===== config.mk =====
export PLATFORM = asap7
export DESIGN_NAME = dmem_port_arbiter
export DESIGN_NICKNAME = d
export VERILOG_FILES = /design/src/rtl/dmem_port_arbiter_pkg.sv /design/src/rtl/dmem_port_arbiter_starve_counter.sv /design/src/rtl/dmem_port_arbiter.sv
export SDC_FILE = /design/constraint.sdc
export NUM_CORES = 1
export LEC_CHECK = 0
export BUFFER_PORTS_ARGS = -buffer_cell BUFx4_ASAP7_75t_R
export CAP_MARGIN = 5
export CORE_UTILIZATION = 32
export CORNER = BC
export DETAILED_ROUTE_END_ITERATION = 10
export PLACE_DENSITY = 0.83
export REMOVE_ABC_BUFFERS = 1
export SYNTH_ARGS = -nofsm -noshare
export SYNTH_HDL_FRONTEND = slang
export SYNTH_SLANG_ARGS = --single-unit
export TNS_END_PERCENT = 10

===== constraint.sdc =====
# times in ps, capacitances in fF
create_clock -name clk -period 220 [get_ports clk]
set_input_delay 33 -clock clk [delete_from_list [all_inputs] [get_ports clk]]
set_output_delay 33 -clock clk [all_outputs]
set_load 0.5 [all_outputs]

===== src/rtl/dmem_port_arbiter_pkg.sv =====
// Shared types and default widths for the data-RAM port arbiter.
// The optional round-robin build is selected with DMEM_ARB_RR_EN.
package dmem_port_arbiter_pkg;

  localparam int DEF_ADDR_W     = 10;
  localparam int DEF_DATA_W     = 32;
  localparam int DEF_STARVE_MAX = 4;

  // Wide enough for the largest supported starvation limit (15).
  localparam int STARVE_CNT_W   = 4;

  typedef enum logic [1:0] {
    ST_NORMAL    = 2'd0,
    ST_LOCK_PEND = 2'd1,
    ST_LOCKED    = 2'd2
  } arb_state_e;

  typedef enum logic [1:0] {
    OWN_NONE = 2'd0,
    OWN_CPU  = 2'd1,
    OWN_UART = 2'd2
  } owner_e;

endpackage


===== src/rtl/dmem_port_arbiter_starve_counter.sv =====
// Saturating count of consecutive CPU wins while the UART is waiting.
// limit_hit tells the arbiter to hand the next conflict to the UART.
module arb_starve_counter
  import dmem_port_arbiter_pkg::*;
#(
  parameter int STARVE_MAX = DEF_STARVE_MAX
) (
  input  logic clk,
  input  logic reset,
  input  logic inc,
  input  logic clr,
  output logic limit_hit
);

  localparam logic [STARVE_CNT_W-1:0] MAX_C = STARVE_CNT_W'(STARVE_MAX);

  logic [STARVE_CNT_W-1:0] cnt_q, cnt_d;

  // Clear wins over increment; the count parks at the limit until cleared.
  always_comb begin
    cnt_d = cnt_q;
    if (clr) begin
      cnt_d = '0;
    end else if (inc && (cnt_q != MAX_C)) begin
      cnt_d = cnt_q + 1'b1;
    end
  end

  always_ff @(posedge clk or negedge reset) begin
    if (!reset) begin
      cnt_q <= '0;
    end else begin
      cnt_q <= cnt_d;
    end
  end

  assign limit_hit = (cnt_q == MAX_C);

endmodule


===== src/rtl/dmem_port_arbiter.sv =====
// Shares the single-port data RAM between the CPU MEM stage and the UART loader.
// Build option DMEM_ARB_RR_EN replaces CPU priority + starvation limit with round-robin.
module dmem_port_arbiter
  import dmem_port_arbiter_pkg::*;
#(
  parameter int ADDR_W     = DEF_ADDR_W,
  parameter int DATA_W     = DEF_DATA_W,
  parameter int STARVE_MAX = DEF_STARVE_MAX
) (
  input  logic              clk,
  input  logic              reset,
  input  logic              cpu_req,
  input  logic              cpu_we,
  input  logic [ADDR_W-1:0] cpu_addr,
  input  logic [DATA_W-1:0] cpu_wdata,
  output logic              cpu_gnt,
  output logic              cpu_stall,
  output logic              cpu_rvalid,
  output logic [DATA_W-1:0] cpu_rdata,
  input  logic              uart_req,
  input  logic              uart_we,
  input  logic [ADDR_W-1:0] uart_addr,
  input  logic [DATA_W-1:0] uart_wdata,
  input  logic              uart_lock,
  output logic              uart_locked,
  output logic              uart_gnt,
  output logic              uart_rvalid,
  output logic [DATA_W-1:0] uart_rdata,
  output logic              ram_en,
  output logic              ram_we,
  output logic [ADDR_W-1:0] ram_addr,
  output logic [DATA_W-1:0] ram_wdata,
  input  logic [DATA_W-1:0] ram_rdata,
  output logic [1:0]        dbg_state
);

  // Handshake: a requester raises req with we/addr/wdata and holds all of them
  // stable until the cycle its gnt is 1; that cycle the access goes to the RAM.
  // Read data comes back on the owner's rvalid/rdata exactly one cycle later.

  arb_state_e state_q, state_d;
  owner_e     owner_q, owner_d;
  logic       cpu_gnt_c, uart_gnt_c;
  logic       conflict;
  logic       uart_wins;

  assign conflict = cpu_req & uart_req;

`ifdef DMEM_ARB_RR_EN
  logic last_uart_q, last_uart_d;

  // Remembers who won the last conflict; reset value lets the CPU go first.
  always_comb begin
    last_uart_d = last_uart_q;
    if (conflict && (state_q != ST_LOCKED)) begin
      last_uart_d = uart_gnt_c;
    end
  end

  always_ff @(posedge clk or negedge reset) begin
    if (!reset) begin
      last_uart_q <= 1'b1;
    end else begin
      last_uart_q <= last_uart_d;
    end
  end

  assign uart_wins = ~last_uart_q;
`else
  logic limit_hit;

  arb_starve_counter #(
    .STARVE_MAX(STARVE_MAX)
  ) u_starve (
    .clk      (clk),
    .reset    (reset),
    .inc      (cpu_gnt_c & uart_req),
    .clr      (uart_gnt_c | ~uart_req),
    .limit_hit(limit_hit)
  );

  assign uart_wins = limit_hit;
`endif

  // Grants are held low while reset is asserted so nothing reaches the RAM.
  always_comb begin
    cpu_gnt_c  = 1'b0;
    uart_gnt_c = 1'b0;
    if (reset) begin
      if (state_q == ST_LOCKED) begin
        uart_gnt_c = uart_req;
      end else if (conflict) begin
        uart_gnt_c = uart_wins;
        cpu_gnt_c  = ~uart_wins;
      end else begin
        cpu_gnt_c  = cpu_req;
        uart_gnt_c = uart_req;
      end
    end
  end

  // LOCK_PEND waits for a cycle with no CPU access issued; a CPU read issued
  // earlier returns on the owner tag regardless of state, so it needs no wait.
  always_comb begin
    state_d = state_q;
    case (state_q)
      ST_NORMAL: begin
        if (uart_lock) begin
          state_d = ST_LOCK_PEND;
        end
      end
      ST_LOCK_PEND: begin
        if (!uart_lock) begin
          state_d = ST_NORMAL;
        end else if (!cpu_req) begin
          state_d = ST_LOCKED;
        end
      end
      ST_LOCKED: begin
        if (!uart_lock) begin
          state_d = ST_NORMAL;
        end
      end
      default: state_d = ST_NORMAL;
    endcase
  end

  always_comb begin
    owner_d = OWN_NONE;
    if (cpu_gnt_c && !cpu_we) begin
      owner_d = OWN_CPU;
    end else if (uart_gnt_c && !uart_we) begin
      owner_d = OWN_UART;
    end
  end

  always_ff @(posedge clk or negedge reset) begin
    if (!reset) begin
      state_q <= ST_NORMAL;
      owner_q <= OWN_NONE;
    end else begin
      state_q <= state_d;
      owner_q <= owner_d;
    end
  end

  always_comb begin
    ram_we    = 1'b0;
    ram_addr  = '0;
    ram_wdata = '0;
    if (cpu_gnt_c) begin
      ram_we    = cpu_we;
      ram_addr  = cpu_addr;
      ram_wdata = cpu_wdata;
    end else if (uart_gnt_c) begin
      ram_we    = uart_we;
      ram_addr  = uart_addr;
      ram_wdata = uart_wdata;
    end
  end

  assign ram_en      = cpu_gnt_c | uart_gnt_c;
  assign cpu_gnt     = cpu_gnt_c;
  assign uart_gnt    = uart_gnt_c;
  assign cpu_stall   = cpu_req & ~cpu_gnt_c;

  assign cpu_rvalid  = (owner_q == OWN_CPU);
  assign uart_rvalid = (owner_q == OWN_UART);
  assign cpu_rdata   = cpu_rvalid  ? ram_rdata : '0;
  assign uart_rdata  = uart_rvalid ? ram_rdata : '0;

  assign uart_locked = (state_q == ST_LOCKED);
  assign dbg_state   = state_q;

endmodule


* Yosys cells after proc, flatten, opt, wreduce, memory -nomap -nowiden
Index checks and enable logic that the tools add are counted.
Operators by class: $add $sub $neg 1, eq/ne operators 9, muxes and demuxes 23, bitwise gates (word level) 8, reduce and logical (&&, ||, !) cells 8
Operators with widths (count):
- $mux 32 | 4
- $mux 10 | 2
- $mux 2 | 6
- $mux 1 | 8
- $mux 4 | 2
- $pmux 2 s3 | 1
- $add 4x1->4 const B | 1
- $eq 2x1->1 const B | 2
- $eq 2x2->1 const B | 2
- $eq 4x3->1 const B | 1
- $ne 2x2->1 const B | 2
- $ne 4x3->1 const B | 1
- $and 1x1->1 | 3
- $logic_and 1x1->1 | 3
- $ne 3x3->1 const B | 1
- $not 1->1 | 3
- $reduce_and 3->1 | 1
- $logic_not 1->1 | 2
- $logic_not 2->1 | 1
- $or 1x1->1 | 2
- $reduce_bool 2->1 | 1
Word-level totals: register bits 8, bits of input ports 123, output and inout bits 116, logic and storage cells 52

* Logic depth before layout (Yosys ltp)
Gate-level depths: netlist (run 1).
depth in word-level cells 9, mapped depth 6, gate-level depth less buffers 4

* Modules after synthesis
Synthesis (run 1) repeated with hierarchy kept, for this count alone.
Unflattened totals: cell total of the unflattened synthesis 186, area, all modules 20.908 um^2
By module, submodules not included:
- dmem_port_arbiter | times used 1, cells an instance 160, area each 17.438 um^2, seq. area each 1.516 um^2
- arb_starve_counter | times used 1, cells an instance 26, area each 3.470 um^2, seq. area each 1.516 um^2

* Least setup slack after synthesis (run 1)
No wires, ideal clock.
kind register to output, start register u_starve.cnt_q[0], end output port ram_wdata[0], data arrival time 171.7 ps, data required time 187.0 ps, slack 15.3 ps, cell stages (with the launch flop) 7, buffers on the path 2, path through DFFASRHQNx1 > INVx2 > OR4x2 > OA211x2 > BUFx6f > BUFx6f > AO32x1
On the way: cells in the longest elaborated chain, start to end 6
Ends and longest elaborated chain:
- start, declared | RTL line dmem_port_arbiter_starve_counter.sv:17 | logic [STARVE_CNT_W-1:0] cnt_q, cnt_d;
- start signal, assigned | RTL line dmem_port_arbiter_starve_counter.sv:33 | cnt_q <= cnt_d;
- $eq 4x3->1 * | RTL line dmem_port_arbiter_starve_counter.sv:37 | assign limit_hit = (cnt_q == MAX_C);
- $mux 1 or $not 1->1 (tied branches) | RTL line dmem_port_arbiter.sv:92, dmem_port_arbiter.sv:94
- $mux 1 (on tied branches) | RTL line dmem_port_arbiter.sv:90, dmem_port_arbiter.sv:92
- $mux 1 (on tied branches) | RTL line dmem_port_arbiter.sv:89, dmem_port_arbiter.sv:90
- $mux 32 or $mux 1 (tied branches) | RTL line dmem_port_arbiter.sv:155, dmem_port_arbiter.sv:89
- $mux 32 * | RTL line dmem_port_arbiter.sv:151 | if (cpu_gnt_c) begin
- end, declared | RTL line dmem_port_arbiter.sv:32 | output logic [DATA_W-1:0] ram_wdata,
Every way passes the cells marked *; elsewhere a longest branch is shown, timed or not.

* Final worst setup path (run 1)
start register u_starve.cnt_q[0], end output port ram_wdata[17]
The elaborated chain is that of the path after synthesis.

==> results of run 1 <==
==> final cells by class <==
type	count	area (µm²)	share of cell area, %
tie cells	8	0.3499	0.7629
clock buffers	3	0.2187	0.4768
flip-flops and latches	8	3.033	6.612
well taps	56	1.633	3.560
inverters	13	0.6124	1.335
multi-input cells	138	13.69	29.85
repair buffers	251	26.33	57.41
==> stage by stage <==
| step | area, µm² | std cells | TNS, ps | hold slack (ps) | power (mW) |
|---|---|---|---|---|---|
| floorplan | 17.69 | 167 | -2145 | 16.10 | 0.09326 |
| global placement | 44.69 | 472 | 0 | 42.79 | 0.2511 |
| detailed placement | 44.69 | 472 | 0 | 42.92 | 0.2519 |
| CTS | 45.39 | 475 | -942.7 | 3.721 | 0.2928 |
| global route | 45.87 | 477 | -1198 | 3.037 | 0.3049 |
| finish | 45.87 | 477 | -949.0 | 4.380 | 0.2949 |
==> cells by family after synthesis <==
group	share of synthesized area [%]
simple gates	36.48
compound gates	31.50
buf+inv	15.75
flops	15.24
xor+xnor	0.8059
other cells	0.2198
==> repair_timing <==
item | in CTS | in global routing
pin swaps | 5 | 11
resized for setup | 24 | 15
setup buffers | 0 | 1
setup endpoints to repair | 45 | 45
cloned | 0 | 1
==> final timing paths <==
kind | from | endpoint | depth (start not counted)
max in group asynchronous | reset | u_starve.cnt_q[0] | 2
hold reg to reg | dbg_state[0] | dbg_state[0] | 1
setup reg to reg | u_starve.cnt_q[0] | owner_q[0] | 5
setup / recovery | u_starve.cnt_q[0] | ram_wdata[17] | 6
min in group clk | uart_we | owner_q[1] | 2
hold / removal | reset | u_starve.cnt_q[2] | 1
==> worst max-delay path, cell delays in order, from the launching register on <==
cell         delay, ps
DFFASRHQNx1         45
INVx2                8
OR4x2               35
OA211x2             32
BUFx6f              20
AO32x1              26
BUFx4f              14
==> power by group through the flow <==
stage	combinational [mW]	clock, mW	sequential (mW)
final	0.220	0.0365	0.0384
after global routing	0.227	0.0392	0.0385
after CTS	0.217	0.0370	0.0384
after detailed placement	0.213	0	0.0391
after global placement	0.212	0	0.0390
after floorplan	0.0501	0	0.0431
==> layout by cell type (no fill, tap or decap) <==
| cell | count |
|---|---|
| AND4x2 | 1 |
| BUFx6f | 4 |
| BUFx12f | 1 |
| OR2x2 | 1 |
| AOI21x1 | 1 |
| OR3x2 | 1 |
| AND4x1 | 1 |
| OA211x2 | 3 |
| NOR2x1 | 4 |
| OA21x2 | 6 |
| BUFx4 | 204 |
| NAND2x1 | 1 |
| DFFASRHQNx1 | 8 |
| BUFx4f | 34 |
| INVx2 | 3 |
| BUFx2 | 3 |
| AND3x1 | 67 |
| INVx1 | 10 |
| OR4x2 | 1 |
| AND2x2 | 5 |
| AO21x1 | 2 |
| XNOR2x2 | 1 |
| BUFx3 | 8 |
| AO32x1 | 43 |
| TIEHIx1 | 8 |
==> state kept, by name, summed over array words and instances, names as in the netlist <==
signal,flops
owner_q,2
u_starve.cnt_q,4
dbg_state,2
==> per-layer routing <==
layer | vias up | share of wire [%] | global-route usage (%)
M1 | 1198 | - | -
M3 | 381 | 38 | 19.92
M7 | - | 0 | 0
M4 | 119 | 24 | 14.92
M5 | 2 | 11 | 8.915
M6 | 0 | 0 | 0
M2 | 1535 | 27 | 21.30
==> flow_metrics.tcl, run 1 <==
set metrics [dict create \
    status "complete, but fails checks" \
    violations "negative setup slack" \
    die_x_um 9.886 \
    grt_pass1_wl_um 1581 \
    cts_tree "built" \
    crit_fanout 17 \
    async_flop_share_pct 100.0 \
    overflow 0 \
    synth_top_flop_cell "DFFASRHQNx1" \
    clock_sink_count 8 \
    ios 239 \
    worst_slew_pin_slew_ps 66.35 \
    cp.required_ps 187 \
    peakVddDrop_mv 1.687 \
    hpwlAfterDp_um 919.2 \
    synth_cells 188 \
    num_vias 3235 \
    fmax_ghz 4.085 \
    finalSetupViolCount 45 \
    clkPwrFrac_pct 12.4 \
    die_h_um 9.886 \
    p_per_area_nw_per_um2 6429 \
    skew_ps 2.212 \
    rsz0062_at_grt "yes" \
    synth_area_leaders "AND3x1 (29%), AO32x1 (25%), DFFASRHQNx1 (15%), BUFx2 (8.4%), OA21x2 (3.1%)" \
    hold_viol_final 0 \
    cts.path.max_buffers 2 \
    post-route-util_pct 77.49 \
    cts_buffers 3 \
    grt_max_degree 44 \
    synth_area_per_cell_um2 0.1059 \
    ys_ff_latch 8 \
    layout-drive-gt1-share_pct 65.56 \
    arrival_ps 212 \
    syn_area_um2 19.90 \
    post-place-ws_ps 6.036 \
    synth_top_area_share_pct 29.45 \
    p_seq_share_pct 13.0 \
    ys_top_cells_by_count "AND3x1 (67), AO32x1 (43), BUFx2 (23), INVx1 (10), DFFASRHQNx1 (8)" \
    post-route-worst-setup-slack_ps -24.81 \
    htreeDepth 1 \
    grt_pass1_vias 3002 \
    start_kind "flip-flop" \
    fp.coreArea_um2 59.19 \
    routedWlPerCell_um 2.300 \
    start_util_pct 33.62 \
    crit_type "reg -> out" \
    combPwrFrac_pct 74.6 \
    end_kind "output pin" \
    cts-hold-fix-buffers 0 \
    n_antenna_cell 0 \
    root_buffer "BUFx2" \
    m3_length_um 413 \
    grt_use_total_pct 12.87 \
    post-route-drc-count 0 \
    dieArea_um2 97.73 \
    nets 546 \
    period_needed_ps 244.8 \
    seq_area_frac_synth_pct 15.24 \
    path_clk_slew_ps 12 \
    place_congestion 0.6871 \
    reg2reg_slack_ps 58 \
    relSlewSlack_pct 79.27 \
    dr_wl_m4_um 263 \
    n_fill_cell 348 \
    drt-pass1-iter-count 4 \
    switchingPower_uw 90.83 \
    yosys_warnings 1 \
    synth_most_common_cell "AND3x1" \
    num_rows 28 \
    clk_latency_ps 28 \
    syn2layout_area_growth_pct 130.5 \
    antenna_left 0 \
    wl_m2_um 298 \
    netSwitchingFraction_pct 30.80 \
    yosys.area.top_type "AND3x1" \
    drt-initial-drc-count 110 \
    fin_crit_sh_pct 111.3 \
    maxCapViolCount 0 \
    synth_cell_types 22 \
    slew_violations 0 \
    viasPerCell 6.782 \
    p_leak_nw 32.40 \
    internal_power_uw 204.0 \
    port_buffers 238 \
    routed_wl_um 1097 \
    hold_class "in -> async" \
]
Power figures use the tool's default switching activity.
==> run 2, diff against run 1 <==
--- a/config.mk
+++ b/config.mk
@@ -12,6 +12,7 @@
 export DETAILED_ROUTE_END_ITERATION = 10
 export PLACE_DENSITY = 0.83
 export REMOVE_ABC_BUFFERS = 1
+export SKIP_CTS_REPAIR_TIMING = 1
 export SYNTH_ARGS = -nofsm -noshare
 export SYNTH_HDL_FRONTEND = slang
 export SYNTH_SLANG_ARGS = --single-unit
==> run 2 against run 1 <==
The flow still finishes with violations (negative setup slack). Largest cell class unchanged. Critical endpoint is now ram_addr[8]. First-iteration DRC count shrank 14%. Final cell count shrank 0.42%. Flip-flop and latch count is the same. Global-route usage shrank 0.095 points. Critical path type unchanged.
==> flow_metrics.tcl, run 2 (same netlist as run 1, synthesis figures left out) <==
set metrics [dict create \
    status "complete, but fails checks" \
    violations "negative setup slack" \
    slew_violations 0 \
    antenna_left 0 \
    htreeDepth 1 \
    dieArea_um2 97.73 \
    top_register "u_starve.cnt_q" \
    clk_latency_ps 28 \
    drt-pass1-iter-count 5 \
    grt_pass1_wl_um 1572 \
    n_antenna_cell 0 \
    cpMaxStageDelayCell "DFFASRHQNx1" \
    skew_ps 2.260 \
    path_clk_slew_ps 12 \
    crit_fanout 34 \
    final_cell_mix "BUFx4 (218), AND3x1 (67), AO32x1 (43)" \
    fmax_ghz 4.059 \
    layout_commonest_cell "BUFx4" \
    post-route-util_pct 76.60 \
    grt_max_degree 44 \
    syn2layout_area_growth_pct 127.8 \
    cts.path.max_buffers 2 \
    largest_register_ffs 4 \
    max_stage_delay_ps 45 \
    post-route-worst-setup-slack_ps -26.38 \
    ios 239 \
    fin_crit_sh_pct 112.0 \
    grt_use_total_pct 12.77 \
    port_buffers 238 \
    hpwlAfterDp_um 919.2 \
    grt_pass1_vias 3003 \
    routedWlPerCell_um 2.293 \
    fp.coreArea_um2 59.19 \
    hold_viol_final 0 \
    p_leak_nw 31.61 \
    maxCapViolCount 0 \
    period_needed_ps 246.4 \
    p_per_area_nw_per_um2 6431 \
    num_rows 28 \
    holdWs_ps 4.253 \
    clock_sink_count 8 \
    relSlewSlack_pct 79.48 \
    start_util_pct 33.62 \
    peakVddDrop_mv 1.676 \
    start_kind "flip-flop" \
    critPathTopFamily "compound AO/OA/AOI/OAI gates" \
    rsz0062_at_grt "yes" \
    die_x_um 9.886 \
    fin_total_pwr_uw 291.6 \
    post-place-ws_ps 6.036 \
    post-route-drc-count 0 \
    n_fill_cell 354 \
    overflow 0 \
    worst_slew_pin_slew_ps 65.66 \
    arrival_ps 213 \
    end_kind "output pin" \
    nets 544 \
    fin_tns_setup_ps -1009 \
    num_vias 3183 \
    place_congestion 0.6871 \
    routed_wl_um 1089 \
    seq_area_um2 3.033 \
    cts_buffers 3 \
    die_h_um 9.886 \
    path_buf_inv 3 \
    drt-initial-drc-count 95 \
    layout-drive-gt1-share_pct 65.39 \
    hold_class "in -> async" \
    cts_tree "built" \
    cp_num_cells 6 \
    cp.required_ps 187 \
    crit_type "reg -> out" \
    viasPerCell 6.701 \
    reg2reg_depth 5 \
    finalSetupViolCount 45 \
    multi_input_area_um2 13.69 \
    path_cells "INVx2 -> OR4x2 -> OA211x2 -> BUFx12f -> AO32x1 -> BUFx4" \
    root_buffer "BUFx2" \
]
==> run 2: cell type report <==
class                      instances  area share, %
sequential                         8          6.688
tap                               56          3.601
clock buffer                       3         0.4823
tie                                8         0.7717
multi-input combinational        138          30.19
timing repair buffer             249          56.91
inverter                          13          1.350
==> run 2: worst paths after layout <==
path / startpoint / end / slack (ps)
hold / removal: reset / u_starve.cnt_q[2] / 4
setup / recovery: u_starve.cnt_q[0] / ram_addr[8] / -26
min in group clk: uart_we / owner_q[1] / 17
setup reg to reg: u_starve.cnt_q[0] / owner_q[0] / 58
max in group asynchronous: reset / u_starve.cnt_q[0] / 177
hold reg to reg: dbg_state[0] / dbg_state[0] / 59
==> run 2: where the power goes <==
| part | total, mW | switching [mW] | internal, mW |
|---|---|---|---|
| sequential | 0.0384 | 0.00199 | 0.0364 |
| clock | 0.0364 | 0.0182 | 0.0182 |
| combinational | 0.217 | 0.0690 | 0.148 |
==> run 2: routing by layer <==
metal	wire length [µm]	global-route usage [%]	part of all wire, %	up-vias
M7	4	0.4207	0.37	-
M6	0	0	0	2
M5	116	8.656	11	4
M4	263	14.43	24	113
M3	408	19.57	37	358
M2	296	21.64	27	1512
M1	-	-	-	1194
==> run 2: metrics by stage <==
step | cells | area (µm²)
5_1_grt | 475 | 45.34
3_3_place_gp | 472 | 44.69
6_report | 475 | 45.34
4_1_cts | 475 | 44.91
3_5_place_dp | 472 | 44.69
2_1_floorplan | 167 | 17.69
